## src/rtl/cond_unit_pipe.sv

```systemverilog
// Execute-stage condition unit with banked NZCV flags and registered M-stage enables.
// Each flag bank holds its own state; the selected bank is evaluated, updated and exposed.
module cond_unit_pipe #(
  parameter int NUM_BANKS = 2,
  localparam int BW = (NUM_BANKS > 1) ? $clog2(NUM_BANKS) : 1
) (
  input  logic          clk,
  input  logic          reset,
  input  logic          stall,
  input  logic          flush_e,
  input  logic [3:0]    cond_e,
  input  logic [3:0]    alu_flags_e,
  input  logic [1:0]    flag_w_e,
  input  logic          pcs_e,
  input  logic          reg_w_e,
  input  logic          mem_w_e,
  input  logic          no_write_e,
  input  logic [BW-1:0] bank_sel_e,
  input  logic          copy_e,
  input  logic [BW-1:0] copy_src_e,
  output logic          cond_ex_e,
  output logic          pc_src_e,
  output logic [3:0]    flags_o,
  output logic          pc_src_m,
  output logic          reg_write_m,
  output logic          mem_write_m
);

  logic [NUM_BANKS-1:0][3:0] bank_flags;
  logic [NUM_BANKS-1:0]      sel_hit;
  logic [NUM_BANKS-1:0]      src_hit;
  logic [3:0]                cur_flags;
  logic [3:0]                src_flags;
  logic [3:0]                base_flags;
  logic [3:0]                new_flags;
  logic                      sel_valid;
  logic                      src_valid;
  logic                      cond_raw;
  logic                      bank_we;
  logic                      n, z, c, v;

  // One-hot decode; an out-of-range select hits no bank and reads as 0000.
  generate
    for (genvar gi = 0; gi < NUM_BANKS; gi++) begin : g_hit
      assign sel_hit[gi] = (bank_sel_e == BW'(gi));
      assign src_hit[gi] = (copy_src_e == BW'(gi));
    end
  endgenerate

  assign sel_valid = |sel_hit;
  assign src_valid = |src_hit;

  always_comb begin
    cur_flags = 4'b0000;
    src_flags = 4'b0000;
    for (int i = 0; i < NUM_BANKS; i++) begin
      cur_flags = cur_flags | (bank_flags[i] & {4{sel_hit[i]}});
      src_flags = src_flags | (bank_flags[i] & {4{src_hit[i]}});
    end
  end

  assign {n, z, c, v} = cur_flags;
  assign flags_o      = cur_flags;

  always_comb begin
    cond_raw = 1'b0;
    case (cond_e)
      4'd0:    cond_raw = z;
      4'd1:    cond_raw = ~z;
      4'd2:    cond_raw = c;
      4'd3:    cond_raw = ~c;
      4'd4:    cond_raw = n;
      4'd5:    cond_raw = ~n;
      4'd6:    cond_raw = v;
      4'd7:    cond_raw = ~v;
      4'd8:    cond_raw = c & ~z;
      4'd9:    cond_raw = ~c | z;
      4'd10:   cond_raw = (n == v);
      4'd11:   cond_raw = (n != v);
      4'd12:   cond_raw = ~z & (n == v);
      4'd13:   cond_raw = z | (n != v);
      default: cond_raw = 1'b1;
    endcase
  end

  assign cond_ex_e = cond_raw & ~flush_e;
  assign pc_src_e  = cond_ex_e & pcs_e;

  // Copy (if any) forms the base, then each enabled flag group is overlaid.
  assign base_flags = copy_e ? src_flags : cur_flags;
  assign new_flags  = {flag_w_e[1] ? alu_flags_e[3:2] : base_flags[3:2],
                       flag_w_e[0] ? alu_flags_e[1:0] : base_flags[1:0]};
  assign bank_we    = cond_ex_e & ~stall & sel_valid & (~copy_e | src_valid);

  generate
    for (genvar gi = 0; gi < NUM_BANKS; gi++) begin : g_bank
      logic [3:0] flags_reg;
      always_ff @(posedge clk or posedge reset) begin
        if (reset) begin
          flags_reg <= 4'b0000;
        end else if (bank_we && sel_hit[gi]) begin
          flags_reg <= new_flags;
        end
      end
      assign bank_flags[gi] = flags_reg;
    end
  endgenerate

  // Stall wins over flush: a frozen pipeline keeps whatever M already holds.
  always_ff @(posedge clk or posedge reset) begin
    if (reset) begin
      pc_src_m    <= 1'b0;
      reg_write_m <= 1'b0;
      mem_write_m <= 1'b0;
    end else if (!stall) begin
      if (flush_e) begin
        pc_src_m    <= 1'b0;
        reg_write_m <= 1'b0;
        mem_write_m <= 1'b0;
      end else begin
        pc_src_m    <= cond_ex_e & pcs_e;
        reg_write_m <= cond_ex_e & reg_w_e & ~no_write_e;
        mem_write_m <= cond_ex_e & mem_w_e;
      end
    end
  end

endmodule

```

## config.mk

```make
export PLATFORM = ihp-sg13g2
export DESIGN_NAME = cond_unit_pipe
export DESIGN_NICKNAME = d
export VERILOG_FILES = /design/src/rtl/cond_unit_pipe.sv
export SDC_FILE = /design/constraint.sdc
export NUM_CORES = 1
export LEC_CHECK = 0
export ABC_CLOCK_PERIOD_IN_PS = 1310
export BUFFER_PORTS_ARGS = -buffer_cell sg13g2_buf_2
export CAP_MARGIN = 0
export CORE_AREA = 18 18 81 84
export CTS_CLUSTER_SIZE = 6
export DETAILED_ROUTE_END_ITERATION = 10
export DIE_AREA = 0 0 99 102
export HOLD_SLACK_MARGIN = 0.12
export PLACE_DENSITY = 0.7
export REMOVE_ABC_BUFFERS = 1
export SLEW_MARGIN = 20
export SYNTH_ARGS = -nofsm -noshare
export SYNTH_HDL_FRONTEND = slang
export SYNTH_SLANG_ARGS = --single-unit
export TNS_END_PERCENT = 20
```

## constraint.sdc

```tcl
create_clock -name clk -period 1.31 [get_ports clk]
set_input_delay 0.131 -clock clk [delete_from_list [all_inputs] [get_ports clk]]
set_output_delay 0.131 -clock clk [all_outputs]
set_load 0.02 [all_outputs]
```

======== Word-level counts from Yosys, hierarchy flattened ========
Cells that the tools add are included.
word-level totals
  register bits ........................... 11
  bits of input ports ..................... 21
  output and inout port bits .............. 9
  word-level logic and storage cells ...... 55
cells by class
  equality and inequality tests ........... 15
  multiplexer cells ....................... 7
  bitwise logic cells ..................... 25
  reduce and logical (&&, ||, !) cells .... 3
operator list
  kind                  number
  $eq A4 B4 Y1 const B  6
  $and A4 B4 Y4         4
  $eq A4 B3 Y1 const B  4
  $pmux W1 S14          1
  $not A1 Y1            9
  $and A1 B1 Y1         8
  $eq A4 B2 Y1 const B  2
  $or A4 B4 Y4          2
  $eq A4 B1 Y1 const B  1
  $logic_not A4 Y1      1
  $mux W2               2
  $mux W4               1
  $mux W1               3
  $logic_and A1 B1 Y1   2
  $or A1 B1 Y1          2
  $eq A1 B1 Y1          1
  $ne A1 B1 Y1          1

======== Depth between registers and ports, before layout ========
Gate-level depths: netlist of run 1.
  depth after elaboration ................. 10
  depth in mapped cells ................... 9

======== Worst setup path after synthesis of run 1 ========
OpenSTA, ideal clock, no wires.
  kind .................................... reg-to-reg
  start point ............................. register g_bank[1].flags_reg[0]
  end point ............................... register g_bank[0].flags_reg[3]
  setup time .............................. 0.117 ns
  arrival ................................. 1.221 ns
  required time ........................... 1.193 ns
  path slack .............................. -0.028 ns
  stages on the path, launching flop included .. 9
  path through ............................ dfrbpq_1 xor2_1 and4_1 nor4_2 mux2_1 o21ai_1 buf_2 mux2_1 and3_1
between the ends
  word-level cells in the longest chain between the ends .. 8
ends and longest elaborated chain
  element                                               line    text
  from (decl)                                           97      logic [3:0] flags_reg;
  from (signal assigned)                                102     flags_reg <= new_flags;
  $and A4 B4 Y4 *                                       57      cur_flags = cur_flags | (bank_flags[i] & {4{sel_hit[i]}});
  $or A4 B4 Y4 *                                        57
  $ne A1 B1 Y1 / $eq A1 B1 Y1 (equally long branches)   n/a
  $or A1 B1 Y1 / $and A1 B1 Y1 (equally long branches)  81, 80
  $pmux W1 S14 *                                        67      case (cond_e)
  $and A1 B1 Y1 *                                       86      assign cond_ex_e = cond_raw & ~flush_e;
  $and A1 B1 Y1 *                                       93      assign bank_we = cond_ex_e & ~stall & sel_valid & (~copy_e | src_valid);
  $logic_and A1 B1 Y1 *                                 101     end else if (bank_we && sel_hit[gi]) begin
  to (signal assigned)                                  102
  to (decl)                                             97
Every way passes the cells marked *; elsewhere a longest branch is shown, timed or not.
A chain may end at the register's enable or synchronous reset.

======== Worst setup path in the final report of run 1 ========
  start point ............................. register g_bank[1].flags_reg[0]
  end point ............................... output port cond_ex_e
between the ends
  word-level cells in the longest chain between the ends .. 6
ends and longest elaborated chain
  element                                               line    text
  $and A4 B4 Y4 *                                       57
  $or A4 B4 Y4 *                                        57
  $ne A1 B1 Y1 / $eq A1 B1 Y1 (equally long branches)   n/a
  $or A1 B1 Y1 / $and A1 B1 Y1 (equally long branches)  81, 80
  $pmux W1 S14 *                                        67
  $and A1 B1 Y1 *                                       86
  to (decl)                                             21      output logic cond_ex_e,
Marked as above.

==> reports/results.tsv, run 1 <==
metric	value	unit
grt ovf	0	
CTS H-tree depth	1	
wirelength, routed	3936	µm
Final HPWL DP	3216	µm
top post-synthesis cells by count	dfrbpq_1 (11), inv_1 (10), nand2b_1 (10), o21ai_1 (10)	
yosys synthesis warning count	1	
Setup violations, final	13	
Root Buffer	buf_2	
die area	0.01010	mm²
Clock Latency Late Sink	0.16	ns
RSZ-0062 raised after global routing	true	
Yosys cell types	28	
synthesized flop and latch total	11	
required time of the critical path	1.18	ns
crit-path max cell delay	0.21	ns
setup slack after layout	-0.1854	ns
TritonCTS Sinks	11	
largest net degree at the start of global routing	9	
failing checks	negative setup slack	
clock skew	0.002452	ns
top-count cell post-synth	dfrbpq_1	
Nets	197	
Initial DRC Count	65	
Power, Total	1448	µW
DRC	0	
Ports	30	
Total GRT Usage	0.05632	
DIE WIDTH	99	µm
Max-Cap Viols	0	
cell area after synthesis	0.001577	mm²
VDD IR max	0.004092	V
Crit Path Max Fanout	3	
row cnt	17	
Gate Count Post-Synth	105	
fill count	234	
max reg flops	8	
CP startpoint kind	register	
Inst Count DP	161	
Worst Hold Class	primary input to register	
worst slew pin tran	0.2220	ns
TritonCTS clock tree	done	
Worst EP arrival	1.36	ns
CP cell instances	xor2_1 > and4_1 > nor4_2 > mux2_1 > buf_1 > nor2b_1 > o21ai_1 > inv_1 > buf_8	
DP Worst Slack	-0.1780	ns
min-delay src	reg_w_e	
max-fanout violation count	0	
initial core utilization	0.3932	
setup_tns	-1.662	ns
CP startpoint	g_bank[1].flags_reg[0]	
Pwr Density	655.3	mW/mm²
P_leak	0.1251	µW
Routability Congestion	0.4891	
status	finished with violations	
core footprint	0.004010	mm²
clk buf depth	2	
Final Max Tran Viols	0	
CP Capture Type	primary output	
initial antenna violation count	0	
worst r2r src	g_bank[1].flags_reg[0]	
# diodes	0	
fmax	0.6687	GHz
Synth area leaders	dfrbpq_1 (34%), mux2_1 (10%), nand2b_1 (5.8%)	
Reg2Reg Depth	11	
port bufs	29	
DR WL/cell	22.49	µm
TritonCTS Buffers	3	
Hold Fails Final Rpt	0	
sequential element share of the synthesized area	0.3418	
Tap Cells	0	
slowest stage cell on the critical path	dfrbpq_2	
Avg Synthesized Cell Area	15.02	µm²
top cell type's share of synthesized area	0.3418	
area grow syn2layout	40.16	%
Slew HR	0.9114	
Via density	5.503	
vias in the first global route	1033	
first-pass GRT wire length	6400	µm
total number of vias	963	
kind of critical path	register to primary output	
height of the chip	102	µm
Detail Route Antenna Nets	0	
Yosys top cell by area	dfrbpq_1	
ratio of cells with drive above 1 in the final layout	0.3029	
TritonRoute pass-1 iters	4	
min cycle time layout	1.495	ns
CTS clock-pin slew for the worst setup and hold paths	0.06	ns
hold depth	3	
Most used DFF post-synth	dfrbpq_1	
non-filler cells in the finished layout	175	
fin crit share	1.142	
[worst max-delay path, delay by kind of cell (launching register included)]
kind            cells  cell delay, ns
compound gates      1            0.15
xor+xnor            1            0.14
buf+inv             3            0.29
flops               1            0.21
mux                 1            0.15
simple gates        3            0.26
[where the power goes]
group / internal, µW / switching, µW / total [µW]
clock: 48.0 / 67.0 / 115
combinational: 376 / 315 / 692
sequential: 593 / 48.6 / 641
[logic make-up (layout without fill, tap and decap cells)]
group / count (synthesis) / in the layout / share of synthesized area
and+or+nand+nor: 46 / 46 / 0.2785
AOI/OAI and AO/OA: 19 / 19 / 0.1173
buffers and inverters: 13 / 83 / 0.06445
muxes: 11 / 11 / 0.1519
DFF: 11 / 11 / 0.3418
xor gates and xnor gates: 5 / 5 / 0.04603
[placed cells by master (no fill, tap or decap), drive strengths merged, types with 3 or more instances in the layout]
cell,instances
a22oi,4
o21ai,10
mux2,9
nand2b,10
buf,72
a21oi,4
xnor2,3
dfrbpq,11
nor2b,5
nand2,9
inv,11
nor2,5
[repair_timing]
action | in CTS | in global routing
setup buffers | 8 | 2
hold buffers | 0 | 0
pin swaps | 18 | 10
resized for setup | 15 | 4
endpoints found under the setup margin | 13 | 13
[cell type report]
class                           count  area, µm²  area share
Clock buffer                        3      27.22     0.01232
Clock inverter                      1      5.443    0.002463
Inverter                           10      54.43     0.02463
Multi-Input combinational cell     81      961.6      0.4351
Sequential cell                    11      542.5      0.2455
Timing Repair Buffer               69      618.7      0.2800
[final timing paths]
| check | endpoint | slack (ns) |
|---|---|---|
| setup / recovery | cond_ex_e | -0.19 |
| hold / removal | reg_write_m | 0.15 |
| setup reg to reg | mem_write_m | -0.15 |
| hold reg to reg | pc_src_m | 0.30 |
| max in group asynchronous | g_bank[1].flags_reg[1] | 0.79 |
| min in group asynchronous | pc_src_m | 0.23 |
[metal layers]
metal | track usage | up-vias | part of all wire | wire, µm
Metal3 | 0.07358 | 19 | 0.37 | 1448
Metal4 | 0.001881 | 0 | 0.028 | 111
Metal1 | - | 516 | - | -
Metal2 | 0.1589 | 428 | 0.60 | 2376
Metal5 | 0 | - | 0 | 0
[through the flow]
stage | cell area (µm²) | utilization | hold slack (ns)
after floorplan | 1530 | - | 0.2265
after global placement | 2016 | 0.5027 | 0.2716
after detailed placement | 2016 | 0.5027 | 0.2880
after CTS | 2174 | 0.5421 | 0.1480
after global routing | 2210 | 0.5511 | 0.1435
final | 2210 | 0.5511 | 0.1538
Note: power is estimated with default switching activity, not from simulation.
==> inputs of run 2 (changes only) <==
==> constraint.sdc (replaced) <==
create_clock -name clk -period 1.31 [get_ports clk]
set_input_delay 0.131 -clock clk [delete_from_list [all_inputs] [get_ports clk]]
set_output_delay 0.131 -clock clk [all_outputs]
set_load 0.01 [all_outputs]
==> reports/results.tsv, run 2 (same netlist as run 1, synthesis figures left out) <==
metric	value	unit	change
status	finished with violations		
failing checks	negative setup slack		
P_leak	0.1260	µW	+0.69%
fin crit share	1.122		-0.01973
Hold Fails Final Rpt	0		unchanged
Slew HR	0.9123		about the same
max-fanout violation count	0		unchanged
DIE WIDTH	99	µm	unchanged
Setup violations, final	13		unchanged
TritonRoute pass-1 iters	4		unchanged
total number of vias	970		+0.73%
CTS H-tree depth	1		unchanged
max reg flops	8		unchanged
DR WL/cell	22.27	µm	-0.97%
Via density	5.543		+0.73%
CP Capture Type	primary output		
hold_buf cts	0		unchanged
area grow syn2layout	38.09	%	
setup_tns	-1.655	ns	+0.006660 ns
Detail Route Antenna Nets	0		unchanged
TritonCTS Sinks	11		unchanged
Final HPWL DP	3216	µm	unchanged
Routability Congestion	0.4891		unchanged
setup slack after layout	-0.1595	ns	+0.02584 ns
min cycle time layout	1.470	ns	-0.02584 ns
clk buf depth	2		unchanged
row cnt	17		unchanged
# diodes	0		unchanged
CP startpoint kind	register		
most frequent cells in the layout	buf_2 (43), buf_1 (28), inv_1 (11)		
height of the chip	102	µm	unchanged
initial core utilization	0.3932		unchanged
initial antenna violation count	0		unchanged
DP Worst Slack	-0.1780	ns	unchanged
most common cell after layout, fill and taps aside	buf_2		
Ports	30		unchanged
vias in the first global route	1033		unchanged
worst slew pin tran	0.2199	ns	-0.002134 ns
Worst EP arrival	1.34	ns	-0.02 ns
Power, Total	1389	µW	-4.1%
TritonCTS clock tree	done		
TritonCTS Buffers	3		unchanged
Tap Cells	0		unchanged
DRC	0		unchanged
RSZ-0062 raised after global routing	true		
VDD IR max	0.003978	V	-2.8%
ratio of cells with drive above 1 in the final layout	0.2971		-0.005714
kind of critical path	register to primary output		
Pwr Density	638.0	mW/mm²	-2.6%
CP cell instances	xor2_1 > buf_2 > xor2_1 > a221oi_1 > buf_1 > nor2b_1 > o21ai_1 > nor2_1 > buf_2		
die area	0.01010	mm²	unchanged
clock skew	0.001876	ns	-0.0005760 ns
Crit path max-delay family	buffers and inverters		
slowest stage cell on the critical path	dfrbpq_2		
Initial DRC Count	67		+3.1%
required time of the critical path	1.18	ns	about the same
Max-Cap Viols	0		unchanged
Root Buffer	buf_2		
Nets	197		unchanged
fmax	0.6805	GHz	+1.8%
first-pass GRT wire length	6400	µm	unchanged
port bufs	29		unchanged
crit-path max cell delay	0.20	ns	about the same
grt ovf	0		unchanged
Crit Path Max Fanout	3		unchanged
CTS clock-pin slew for the worst setup and hold paths	0.06	ns	about the same
Total GRT Usage	0.05632		unchanged
Final Max Tran Viols	0		unchanged
Clock Latency Late Sink	0.16	ns	about the same
largest net degree at the start of global routing	9		unchanged
CP Buf/Inv Count	3		unchanged
wirelength, routed	3898	µm	-0.97%
core footprint	0.004010	mm²	unchanged
Worst Hold Class	primary input to register		
[run 2: cell type report]
class	instances	area (µm²)
clock buffers	3	27.22
clock inverters	1	5.443
fillers	237	1833
inverters	10	54.43
multi-input cells	81	958.0
flip-flops and latches	11	542.5
repair buffers	69	589.7
[run 2: path summary, 6_finish.rpt]
path	from	end	slack (ns)	depth (start not counted)
worst max register to register	g_bank[1].flags_reg[0]	g_bank[1].flags_reg[3]	-0.15	10
worst min-delay path	reg_w_e	reg_write_m	0.15	3
worst min register to register	pc_src_m	pc_src_m	0.30	2
worst max-delay path	g_bank[1].flags_reg[0]	pc_src_e	-0.16	9
min in group asynchronous	reset	mem_write_m	0.23	2
max in group asynchronous	reset	g_bank[1].flags_reg[1]	0.79	3
[run 2: power breakdown]
group | internal (µW) | switching (µW)
logic | 350 | 285
clock network | 48.0 | 66.9
registers | 593 | 46.0
total | 991 | 398
[run 2: tightest hold or removal path, stage by stage]
cell and delay, ns:
buf_2 0.06, nand3b_1 0.04, o21ai_1 0.06
[run 2: through the flow]
step,utilization,instances,hold WS [ns],area [µm²]
final,0.5430,175,0.1523,2177
after global routing,0.5430,175,0.1435,2177
after detailed placement,0.5027,161,0.2880,2016
after CTS,0.5376,173,0.1480,2156
after floorplan,-,102,0.2265,1530
after global placement,0.5027,161,0.2716,2016
[run 2: repair_timing]
item                       4_1_cts  5_1_grt
setup buffers                    8        2
resized for setup               13        3
pin swaps                       18        8
setup endpoints to repair       13       13
gates cloned                     0        0
[run 2: metal layers]
| layer | GRT usage | wire (µm) | up-vias | share of wire |
|---|---|---|---|---|
| Metal1 | - | - | 517 | - |
| Metal2 | 0.1589 | 2395 | 435 | 0.61 |
| Metal3 | 0.07358 | 1421 | 18 | 0.36 |
| Metal4 | 0.001881 | 81 | 0 | 0.021 |
| Metal5 | 0 | 0 | - | 0 |
